<file path="config.mk">
export PLATFORM = asap7
export DESIGN_NAME = eim_mem_arbiter
export DESIGN_NICKNAME = d
export VERILOG_FILES = /design/src/rtl/eim_mem_arbiter.sv
export SDC_FILE = /design/constraint.sdc
export NUM_CORES = 1
export LEC_CHECK = 0
export BUFFER_PORTS_ARGS = -buffer_cell BUFx4_ASAP7_75t_R
export CORE_ASPECT_RATIO = 1.4
export CORE_MARGIN = 2
export CORE_UTILIZATION = 25
export CORNER = TC
export CTS_CLUSTER_DIAMETER = 50
export DETAILED_ROUTE_END_ITERATION = 8
export PLACE_DENSITY_LB_ADDON = 0.15
export SYNTH_ARGS = -nofsm -noshare
export SYNTH_HDL_FRONTEND = slang
export SYNTH_SLANG_ARGS = --single-unit
</file>
<file path="constraint.sdc">
# times in ps, capacitances in fF
create_clock -name clk -period 395 [get_ports clk]
set_clock_uncertainty 20 [all_clocks]
set_input_delay 79 -clock clk [delete_from_list [all_inputs] [get_ports clk]]
set_output_delay 79 -clock clk [all_outputs]
set_load 1 [all_outputs]
</file>
<file path="src/rtl/eim_mem_arbiter.sv">
// eim_mem_arbiter: round-robin arbiter with a bounded lock, giving the EIM host (A) and an internal
// agent (B) shared access to a single-port RAM with a registered read port.
module eim_mem_arbiter #(
  parameter int ADDR_W   = 8,
  parameter int DATA_W   = 8,
  parameter int LOCK_MAX = 4
) (
  input  logic              clk,
  input  logic              rst,
  input  logic              req_a,
  input  logic              req_b,
  input  logic              we_a,
  input  logic              we_b,
  input  logic [ADDR_W-1:0] addr_a,
  input  logic [ADDR_W-1:0] addr_b,
  input  logic [DATA_W-1:0] wdata_a,
  input  logic [DATA_W-1:0] wdata_b,
  input  logic              lock_a,
  input  logic              lock_b,
  output logic              ack_a,
  output logic              ack_b,
  output logic [DATA_W-1:0] rdata_a,
  output logic [DATA_W-1:0] rdata_b,
  output logic              mem_en,
  output logic              mem_we,
  output logic [ADDR_W-1:0] mem_addr,
  output logic [DATA_W-1:0] mem_wdata,
  input  logic [DATA_W-1:0] mem_rdata,
  output logic              busy
);

  localparam int CNT_W = $clog2(LOCK_MAX + 1) + 1;
  localparam logic [CNT_W-1:0] CNT_MAX = CNT_W'(LOCK_MAX);

  typedef enum logic [1:0] {IDLE, ISSUE, CAPTURE} state_t;

  state_t           state_q, state_d;
  logic             last_b_q;    // last_winner: 1 = B
  logic             win_b_q;     // owner of the transaction in flight
  logic             lock_vld_q;  // last winner was granted with its lock high
  logic [CNT_W-1:0] lock_cnt_q, lock_cnt_d;

  logic elig_a, elig_b, own_elig, oth_elig, own_ack, capped;
  logic grant, grant_b, win_lock;

  function automatic logic [CNT_W-1:0] sat_inc(input logic [CNT_W-1:0] c);
    return (c >= CNT_MAX) ? c : c + 1'b1;
  endfunction

  always_comb begin
    elig_a   = req_a & ~ack_a;
    elig_b   = req_b & ~ack_b;
    own_elig = last_b_q ? elig_b : elig_a;
    oth_elig = last_b_q ? elig_a : elig_b;
    own_ack  = last_b_q ? ack_b : ack_a;
    capped   = (lock_cnt_q >= CNT_MAX);
    grant    = 1'b0;
    grant_b  = 1'b0;
    state_d  = state_q;
    case (state_q)
      IDLE: begin
        // A locked owner cannot re-request during its own ack cycle, so that cycle is
        // reserved for it rather than handed to the other agent.
        if (lock_vld_q && !(capped && oth_elig)) begin
          if (own_elig) begin
            grant   = 1'b1;
            grant_b = last_b_q;
          end else if (!own_ack && oth_elig) begin
            grant   = 1'b1;
            grant_b = ~last_b_q;
          end
        end else if (elig_a && elig_b) begin
          grant   = 1'b1;
          grant_b = ~last_b_q;
        end else if (elig_a || elig_b) begin
          grant   = 1'b1;
          grant_b = elig_b;
        end
        if (grant) state_d = ISSUE;
      end
      ISSUE:   state_d = CAPTURE;
      CAPTURE: state_d = IDLE;
      default: state_d = IDLE;
    endcase

    win_lock = grant_b ? lock_b : lock_a;
    if (!win_lock)
      lock_cnt_d = '0;
    else if ((grant_b == last_b_q) && lock_vld_q)
      lock_cnt_d = sat_inc(lock_cnt_q);
    else
      lock_cnt_d = CNT_W'(1);
  end

  always_ff @(posedge clk or posedge rst) begin
    if (rst) begin
      state_q    <= IDLE;
      last_b_q   <= 1'b1;
      win_b_q    <= 1'b0;
      lock_vld_q <= 1'b0;
      lock_cnt_q <= '0;
      ack_a      <= 1'b0;
      ack_b      <= 1'b0;
      rdata_a    <= '0;
      rdata_b    <= '0;
      mem_en     <= 1'b0;
      mem_we     <= 1'b0;
      mem_addr   <= '0;
      mem_wdata  <= '0;
    end else begin
      state_q <= state_d;
      ack_a   <= 1'b0;
      ack_b   <= 1'b0;
      case (state_q)
        IDLE: begin
          if (grant) begin
            mem_en     <= 1'b1;
            mem_we     <= grant_b ? we_b : we_a;
            mem_addr   <= grant_b ? addr_b : addr_a;
            mem_wdata  <= grant_b ? wdata_b : wdata_a;
            win_b_q    <= grant_b;
            last_b_q   <= grant_b;
            lock_vld_q <= win_lock;
            lock_cnt_q <= lock_cnt_d;
          end
        end
        ISSUE: begin
          mem_en    <= 1'b0;
          mem_we    <= 1'b0;
          mem_addr  <= '0;
          mem_wdata <= '0;
        end
        CAPTURE: begin
          // Writes capture too; the requester simply ignores rdata.
          if (win_b_q) begin
            ack_b   <= 1'b1;
            rdata_b <= mem_rdata;
          end else begin
            ack_a   <= 1'b1;
            rdata_a <= mem_rdata;
          end
        end
        default: ;
      endcase
    end
  end

  assign busy = (state_q != IDLE);

endmodule

</file>
==> results of run 1 <==
cell type report:
type                            count  share of cell area [%]
Tap cell                          102                    6.15
Clock buffer                        7                    1.57
Sequential cell                    45                    35.3
Multi-Input combinational cell    133                    29.9
Timing Repair Buffer               89                    18.8
Inverter                           47                    4.31
Tie cell                           45                    4.07
power by group:
group / switching [mW] / total [mW] / internal (mW)
Sequential: 0.0403 / 0.256 / 0.215
Clock: 0.0412 / 0.0752 / 0.0340
Combinational: 0.223 / 0.452 / 0.228
worst max-delay path, cell delays in order (launching register included):
cell,delay (ps)
DFFASRHQNx1,81
INVx1,35
OA31x2,32
AO22x1,26
AO32x1,30
OA21x2,61
OAI22x1,27
layout by cell type (no fill, tap or decap), drive strengths merged, types with 3 or more instances in the layout:
cell type / count
AND2: 20
AO21: 8
AOI21: 18
BUF: 96
DFFASRHQN: 45
INV: 47
NAND2: 6
NOR2: 3
OA21: 21
OA211: 3
OAI22: 17
OR2: 18
OR3: 3
TIEHI: 45
cell families after synthesis:
family | after synthesis | synth area share [%]
AO/OA/AOI/OAI | 78 | 27.4
buffers and inverters | 57 | 9.34
AND/OR/NAND/NOR | 55 | 14.1
flip-flops | 45 | 49.0
other | 1 | 0.126
Yosys cell counts:
library cell,number,area share [%]
INVx1,46,5.8
DFFASRHQNx1,45,49
OA21x2,21,6.2
AND2x2,20,5.0
AOI21x1,18,6.0
OR2x2,18,4.5
OAI22x1,17,7.1
AO21x1,8,2.0
BUFx3,5,1.3
NAND2x1,5,1.3
BUFx2,3,0.63
NOR2x1,3,0.75
OA211x2,3,1.0
OR3x1,3,0.75
AND3x1,2,0.50
AO221x1,2,0.84
AO22x1,2,0.75
BUFx12f,2,1.5
OR4x1,2,0.59
AND4x1,1,0.29
AO211x2,1,0.67
AO222x2,1,0.50
AO32x1,1,0.34
AOI221x1,1,0.59
AOI22x1,1,0.42
INVx2,1,0.17
NAND2x2,1,0.42
OA31x2,1,0.63
OAI21x1,1,0.34
TIEHIx1,1,0.13
worst max-delay path by stage:
| stage | to | depth (start not counted) | start | slack (ps) |
|---|---|---|---|---|
| final | mem_addr[4] | 6 | last_b_q | 54 |
| after global routing | mem_wdata[3] | 6 | last_b_q | 41 |
| after CTS | mem_wdata[4] | 6 | last_b_q | 54 |
| after detailed placement | mem_addr[0] | 7 | req_a | 43 |
| after floorplan | mem_addr[7] | 8 | req_a | 84 |
| after global placement | mem_addr[4] | 7 | req_a | 46 |
registers in the layout, summed over array words and instances, names as in the netlist, 2 cells and up:
signal      count
mem_addr        8
mem_wdata       8
rdata_a         8
rdata_b         8
lock_cnt_q      4
state_q         2
through the flow:
step / util, % / power, mW
after detailed placement: 35.0 / 0.720
after CTS: 35.5 / 0.795
final: 35.5 / 0.783
after global placement: 35.0 / 0.719
after global routing: 35.5 / 0.823
after floorplan: - / 0.608
routing by layer:
metal | routed length (um) | share of wire (%) | up-vias | GRT usage [%]
M1 | - | - | 988 | -
M2 | 361 | 42 | 1367 | 9.19
M3 | 361 | 42 | 132 | 7.36
M4 | 84 | 9.8 | 42 | 2.31
M5 | 51 | 5.9 | 0 | 1.59
M6 | 0 | 0 | 0 | 0
M7 | 0 | 0 | - | 0
==> summary.txt, run 1 <==
Place
  – Port Buffers: 84
  – Post-DP HPWL: 695 um
  – Placed instance count: 461
  – Area after DPL: 47.6 um^2
  – Placer Congestion: 0.545
  – Pre-CTS WS: 42.8 ps

Route
  – Routed wire per std cell: 1.84 um
  – Residual antenna-violating net count after detailed routing: 0
  – DR iter-0 viols: 38
  – TritonRoute pass-1 iters: 4
  – Via count: 2529
  – Vias per inst: 5.40
  – Final WL: 860 um
  – # DRC: 0

Yosys
  – Sequential area share after synthesis: 49.0%
  – Flops & latches, synth: 45
  – Synth Instances: 236
  – Synth cell types: 30
  – Ys Warns: 1
  – Avg Inst Size Synth: 0.147 um^2
  – Mapped Area: 34.8 um^2

GRT
  – Largest net degree at the start of global routing: 27
  – First-pass GRT wire length: 1330 um
  – Vias in the first global route: 2414
  – Total GRT Usage: 4.15%
  – GR Overflow Total: 0

Cells and area
  – Non-Filler Instances: 468
  – Area Overhead vs Synth: 39.0%
  – Diode count: 0
  – Reg area: 17.1 um^2
  – Layout cell share with drive strength beyond 1: 44.8%
  – Multi-input gate area: 14.4 um^2
  – Nets: 414
  – Post-route cell area: 48.4 um^2
  – Filler instances: 704

Timing
  – Worst slew margin: 60.7%
  – Final setup vio count: 0
  – Fin crit share: 86.4%
  – Pin slew with the least headroom to its limit: 126 ps
  – PnR worst setup slack: 53.6 ps
  – Post-layout minimum cycle time: 341 ps
  – Setup TNS: 0 ps
  – Fmax: 2930 MHz
  – Hold Violations, Final: 0
  – RSZ-0062 raised after global routing: false
  – Final Hold Slack: 28.3 ps
  – Pins Over Slew Limit: 0

Min path
  – Worst hold endpoint: mem_addr[1]
  – Worst min path class: primary input to flip-flop
  – Hold path cells: 3
  – Worst hold start: addr_a[1]

Setup path
  – RR Endpoint: mem_addr[4]
  – Register-to-register setup slack: 54 ps
  – CP Capture Type: flip-flop
  – Setup CP Type: flip-flop to flip-flop
  – Critical Path RT: 414 ps
  – R2R cell count: 6
  – Crit start category: flip-flop
  – Critical-path maximum fanout: 18
  – Reg2reg start: last_b_q
  – CP Data Arrival Time: 360 ps

Floorplanning
  – Die area: 251 um^2
  – Starting density of the core: 25.6%
  – Top-level port count: 85
  – Core footprint: 136 um^2
  – Vert. Die Dim: 18.0 um
  – Cell row count: 51
  – Die span in x: 14.0 um

Power and ir drop
  – Pwr dens: 16200 nW/um^2
  – Max IR drop VDD: 3.84 mV
  – Lkg Pwr: 34.5 nW

CTS
  – Max Buffers Root-to-Sink: 2
  – Root buffer cell: BUFx4
  – Clk sinks: 45
  – Post-CTS Setup Inserts: 0
  – Clock tree from TritonCTS: done
  – Skew-Pair Late Insertion Delay: 57 ps
  – H-tree Lvls: 2
  – CTS buffer count: 5
  – Cts repair resizes: 0
  – Clk slew on worst S/H paths: 24 ps
  – Hold bufs inserted after CTS: 0

Outcome
  – Status: finished clean

Flow run
  – Number of max-cap violations: 0
(Power assumes the default switching activity.)
==> run 2: changes to the inputs <==
- CORE_UTILIZATION: 25 -> 52
==> run 2 against run 1 <==
Compared with the run above:
- critical path depth did not move
- non-clock buffer count is 1 lower
- fmax fell by 0.21%
- sequential power barely moved
- die area down 40%
- setup slack got worse by 0.70 ps
- wire length fell by 11%
- critical path type unchanged
- core utilization is 38 points higher
- cell count down 6.8%
- total power is 0.46% lower
- sequential cell count unchanged
==> summary.txt, run 2 (synthesis results as in run 1) <==
Cells and area
  – Area Overhead vs Synth: 36.1%
  – Reg area: 17.1 um^2 (unchanged)
  – Nets: 413 (-0.24%)
  – Most common cell after layout, fill and taps aside: BUFx4
  – Diode count: 0 (unchanged)
  – Layout cell share with drive strength beyond 1: 44.8% (unchanged)
  – Filler instances: 390 (-45%)
  – Most frequent cells in the layout: 84 x BUFx4, 45 x INVx1, 45 x DFFASRHQNx1, 45 x TIEHIx1, 21 x OA21x2
  – Multi-input gate area: 14.4 um^2 (unchanged)

Route
  – # DRC: 0 (unchanged)
  – DR iter-0 viols: 37 (-2.6%)
  – Routed wire per std cell: 1.75 um (-4.5%)
  – Final WL: 765 um (-11%)
  – Vias per inst: 5.84 (+8.1%)
  – Via count: 2546 (+0.67%)
  – Residual antenna-violating net count after detailed routing: 0 (unchanged)
  – TritonRoute pass-1 iters: 4 (unchanged)

Timing
  – Final setup vio count: 0 (unchanged)
  – Pins Over Slew Limit: 0 (unchanged)
  – Fmax: 2920 MHz (-0.21%)
  – Fin crit share: 86.6% (+0.18 points)
  – Post-layout minimum cycle time: 342 ps (+0.702 ps)
  – Final Hold Slack: 26.2 ps (-2.05 ps)
  – RSZ-0062 raised after global routing: false
  – Worst slew margin: 61.4% (+0.76 points)
  – Hold Violations, Final: 0 (unchanged)
  – Setup TNS: 0 ps (unchanged)
  – Pin slew with the least headroom to its limit: 123 ps (-2.42 ps)

GRT
  – Largest net degree at the start of global routing: 28 (+3.7%)
  – Vias in the first global route: 2401 (-0.54%)
  – GR Overflow Total: 0 (unchanged)
  – First-pass GRT wire length: 1220 um (-8.3%)
  – Total GRT Usage: 6.25% (+2.1 points)

Setup path
  – Worst path max stage delay: 83 ps (about the same)
  – Crit path buf inv count: 1 (unchanged)
  – Setup CP Type: flip-flop to flip-flop
  – Critical-path maximum fanout: 18 (unchanged)
  – Max stage delay cell, worst path: DFFASRHQNx1
  – Crit start category: flip-flop
  – CP delay by family, top: compound AO/OA/AOI/OAI gates
  – CP Capture Type: flip-flop
  – Sequence of cells on the critical path: INVx1 > OA31x2 > AO22x1 > AO32x1 > OA21x2 > OAI22x1
  – Critical Path RT: 409 ps (-5 ps)
  – CP Data Arrival Time: 356 ps (-4 ps)

Floorplanning
  – Starting density of the core: 53.7% (+28 points)
  – Die area: 149 um^2 (-40%)
  – Core footprint: 64.8 um^2 (-52%)
  – Cell row count: 35 (-31%)
  – Vert. Die Dim: 13.7 um (-24%)
  – Die span in x: 10.9 um (-22%)
  – Top-level port count: 85 (unchanged)

Place
  – Placer Congestion: 0.533 (-2.2%)
  – Post-DP HPWL: 634 um (-8.8%)
  – Port Buffers: 84 (unchanged)

Power and ir drop
  – Pwr dens: 16400 nW/um^2 (+1.6%)
  – Max IR drop VDD: 4.60 mV (+20%)
  – Total power: 779 uW (-0.46%)
  – Lkg Pwr: 34.3 nW (-0.50%)

CTS
  – H-tree Lvls: 2 (unchanged)
  – Hold bufs inserted after CTS: 0 (unchanged)
  – Clk sinks: 45 (unchanged)
  – Root buffer cell: BUFx2
  – Cts repair resizes: 0 (unchanged)
  – Post-CTS Setup Inserts: 0 (unchanged)
  – Max Buffers Root-to-Sink: 2 (unchanged)
  – Clock tree from TritonCTS: done
  – CTS buffer count: 5 (unchanged)
  – Skew-Pair Late Insertion Delay: 55 ps (-2 ps)
  – Clk slew on worst S/H paths: 41 ps (+17 ps)

Min path
  – Worst min path class: primary input to async pin

Outcome
  – Status: finished clean

Flow run
  – Number of max-cap violations: 0 (unchanged)
[run 2: cell count changes in the layout (fill, tap and decap cells not counted)]
cell    previous run  this run
BUFx6f             1         0
BUFx4             89        84
BUFx2              1         6
BUFx10             0         2
BUFx8              1         0
[run 2: cell type report]
cell class | count | area share, %
Clock buffer | 8 | 1.79
Inverter | 47 | 4.40
Multi-Input combinational cell | 133 | 30.5
Sequential cell | 45 | 36.0
Tap cell | 70 | 4.31
Tie cell | 45 | 4.16
Timing Repair Buffer | 88 | 18.8
[run 2: per-layer routing]
layer	vias up	track usage, %	wire, um
M1	987	-	-
M2	1336	11.9	264
M3	164	12.8	372
M4	57	2.77	69
M5	2	3.19	57
M6	0	0	0
M7	-	0	0
[run 2: report_power, final]
part | switching, mW | internal, mW | total [mW]
clock | 0.0411 | 0.0365 | 0.0777
combinational | 0.221 | 0.225 | 0.447
sequential | 0.0403 | 0.214 | 0.255
total | 0.303 | 0.476 | 0.779
[run 2: path summary, 6_finish.rpt]
kind	from	end	slack (ps)	depth (start not counted)
setup reg to reg	last_b_q	mem_addr[0]	53	6
min in group clk	addr_a[6]	mem_addr[6]	26	3
max in group asynchronous	rst	mem_addr[1]	236	3
hold reg to reg	mem_en	mem_en	35	1
setup / recovery	last_b_q	mem_addr[0]	53	6
hold / removal	rst	rdata_a[2]	26	2
[run 2: stage by stage]
stage	setup WS [ps]	instances	utilization (%)	area (um^2)
after floorplan	83.9	280	-	36.7
after global placement	48.2	428	71.8	46.5
after detailed placement	45.4	428	71.8	46.5
after CTS	57.5	436	73.1	47.4
after global routing	44.1	436	73.1	47.4
final	52.9	436	73.1	47.4
==> run 3: changes to the inputs <==
==> constraint.sdc (replaced) <==
# times in ps, capacitances in fF
create_clock -name clk -period 395 [get_ports clk]
set_clock_uncertainty 20 [all_clocks]
set_input_delay 39.5 -clock clk [delete_from_list [all_inputs] [get_ports clk]]
set_output_delay 39.5 -clock clk [all_outputs]
set_load 1 [all_outputs]
==> run 3 against run 2 <==
Compared with the run above:
- fmax down 0.26%
- sequential power about the same
- cell count up 8.7%
- die area unchanged
- setup slack worse by 0.89 ps
- wire length up 10%
- global-route usage up 0.38 points
- core utilization up 3.9 points
- largest cell class unchanged
- non-clock buffer count up 38
- design area up 5.3%
==> summary.txt, run 3 (synthesis results as in run 1) <==
Floorplanning
  – Starting density of the core: 53.7% (unchanged)
  – Core footprint: 64.8 um^2 (unchanged)
  – Top-level port count: 85 (unchanged)
  – Cell row count: 35 (unchanged)
  – Die span in x: 10.9 um (unchanged)
  – Die area: 149 um^2 (unchanged)
  – Vert. Die Dim: 13.7 um (unchanged)

CTS
  – Skew-Pair Late Insertion Delay: 56 ps (about the same)
  – Clk slew on worst S/H paths: 42 ps (about the same)
  – Max Buffers Root-to-Sink: 2 (unchanged)
  – Post-CTS Setup Inserts: 0 (unchanged)
  – Root buffer cell: BUFx2
  – Cts repair resizes: 0 (unchanged)
  – CTS buffer count: 5 (unchanged)
  – Clock tree from TritonCTS: done
  – Clk sinks: 45 (unchanged)
  – H-tree Lvls: 2 (unchanged)
  – Hold bufs inserted after CTS: 19 (+19)

Timing
  – Final Hold Slack: 2.82 ps (-23.4 ps)
  – Post-layout minimum cycle time: 343 ps (+0.887 ps)
  – RSZ-0062 raised after global routing: false
  – Worst slew margin: 63.7% (+2.2 points)
  – Pin slew with the least headroom to its limit: 116 ps (-7.09 ps)
  – Setup TNS: 0 ps (unchanged)
  – Pins Over Slew Limit: 0 (unchanged)
  – Fmax: 2920 MHz (-0.26%)
  – Final setup vio count: 0 (unchanged)
  – Fin crit share: 86.8% (+0.22 points)
  – Hold Violations, Final: 0 (unchanged)

Flow run
  – Number of max-cap violations: 0 (unchanged)

Power and ir drop
  – Pwr dens: 15600 nW/um^2 (-5.4%)
  – Lkg Pwr: 36.5 nW (+6.3%)
  – Max IR drop VDD: 5.46 mV (+19%)

Outcome
  – Status: finished clean

Setup path
  – Crit start category: flip-flop
  – Setup CP Type: flip-flop to flip-flop
  – CP Capture Type: flip-flop
  – CP Data Arrival Time: 375 ps (+19 ps)
  – Critical Path RT: 427 ps (+18 ps)
  – Critical-path maximum fanout: 19 (+1)

Cells and area
  – Nets: 451 (+9.2%)
  – Final core occ: 77.0% (+3.9 points)
  – Area Overhead vs Synth: 43.4%
  – Diode count: 0 (unchanged)
  – Most common cell after layout, fill and taps aside: BUFx4
  – Most frequent cells in the layout: 84 x BUFx4, 45 x INVx1, 45 x DFFASRHQNx1, 45 x TIEHIx1, 45 x BUFx2
  – Layout cell share with drive strength beyond 1: 50.0% (+5.2 points)

Route
  – # DRC: 0 (unchanged)
  – Routed wire per std cell: 1.78 um (+1.2%)
  – Vias per inst: 5.80 (-0.61%)
  – DR iter-0 viols: 42 (+14%)
  – Via count: 2751 (+8.1%)
  – TritonRoute pass-1 iters: 2 (-2)
  – Residual antenna-violating net count after detailed routing: 0 (unchanged)
  – Final WL: 842 um (+10%)

GRT
  – First-pass GRT wire length: 1310 um (+7.5%)
  – Largest net degree at the start of global routing: 28 (unchanged)
  – Total GRT Usage: 6.63% (+0.38 points)
  – GR Overflow Total: 0 (unchanged)
  – Vias in the first global route: 2644 (+10%)

Place
  – Placer Congestion: 0.532 (-0.26%)
  – Post-DP HPWL: 650 um (+2.6%)
  – Port Buffers: 84 (unchanged)

Min path
  – Worst min path class: primary input to flip-flop
-- run 3: changes by cell type in the layout (fill, tap and decap cells not counted), sizes merged --
cell | previous run | this run
BUF | 96 | 133
INV | 47 | 48
-- run 3: metrics by stage --
stage	std cells	power (mW)	area, um^2	setup slack (ps)
2_1_floorplan	280	0.608	36.7	83.9
3_3_place_gp	428	0.706	46.5	73.7
3_5_place_dp	428	0.712	46.5	67.6
4_1_cts	455	0.773	48.5	54.9
5_1_grt	474	0.809	49.9	41.1
6_report	474	0.776	49.9	52.1
-- run 3: final timing paths --
| check | to | start | slack (ps) | cells past startpoint |
|---|---|---|---|---|
| worst max-delay path | mem_addr[3] | last_b_q | 52 | 8 |
| worst min-delay path | mem_addr[0] | addr_a[0] | 3 | 4 |
| worst max register to register | mem_addr[3] | last_b_q | 52 | 8 |
| worst min register to register | mem_wdata[4] | mem_wdata[4] | 35 | 1 |
| max in group asynchronous | mem_we | rst | 246 | 5 |
| min in group asynchronous | win_b_q | rst | 13 | 4 |
-- run 3: worst max-delay path: stages (launching register included) --
cell and delay (ps):
DFFASRHQNx1 84, INVx1 38, AND3x1 37, AOI221x1 34, BUFx3 44, AND2x2 31, AOI21x1 12, BUFx2 22
OAI22x1 11
-- run 3: layer usage --
layer  wire [um]  global-route usage, %  up-vias
M1             -                      -     1063
M2           278                   12.2     1469
M3           435                   14.3      155
M4            76                   2.88       60
M5            51                   2.89        4
M6             0                      0        0
M7             0                      0        -
-- run 3: cell type report --
class                      count  area [um^2]
clock buffer                   7        0.510
clock inverter                 1       0.0875
inverter                      47         2.08
tie                           45         1.97
timing repair buffer         126         11.7
multi-input combinational    133         14.4
fill                         313         14.9
tap                           70         2.04
sequential                    45         17.1
-- run 3: where the power goes --
group,switching (mW),leakage [nW],internal [mW],total (mW)
clock,0.0420,0.580,0.0191,0.0611
combinational,0.228,28.2,0.233,0.462
sequential,0.0393,7.68,0.214,0.254
total,0.310,36.5,0.467,0.776
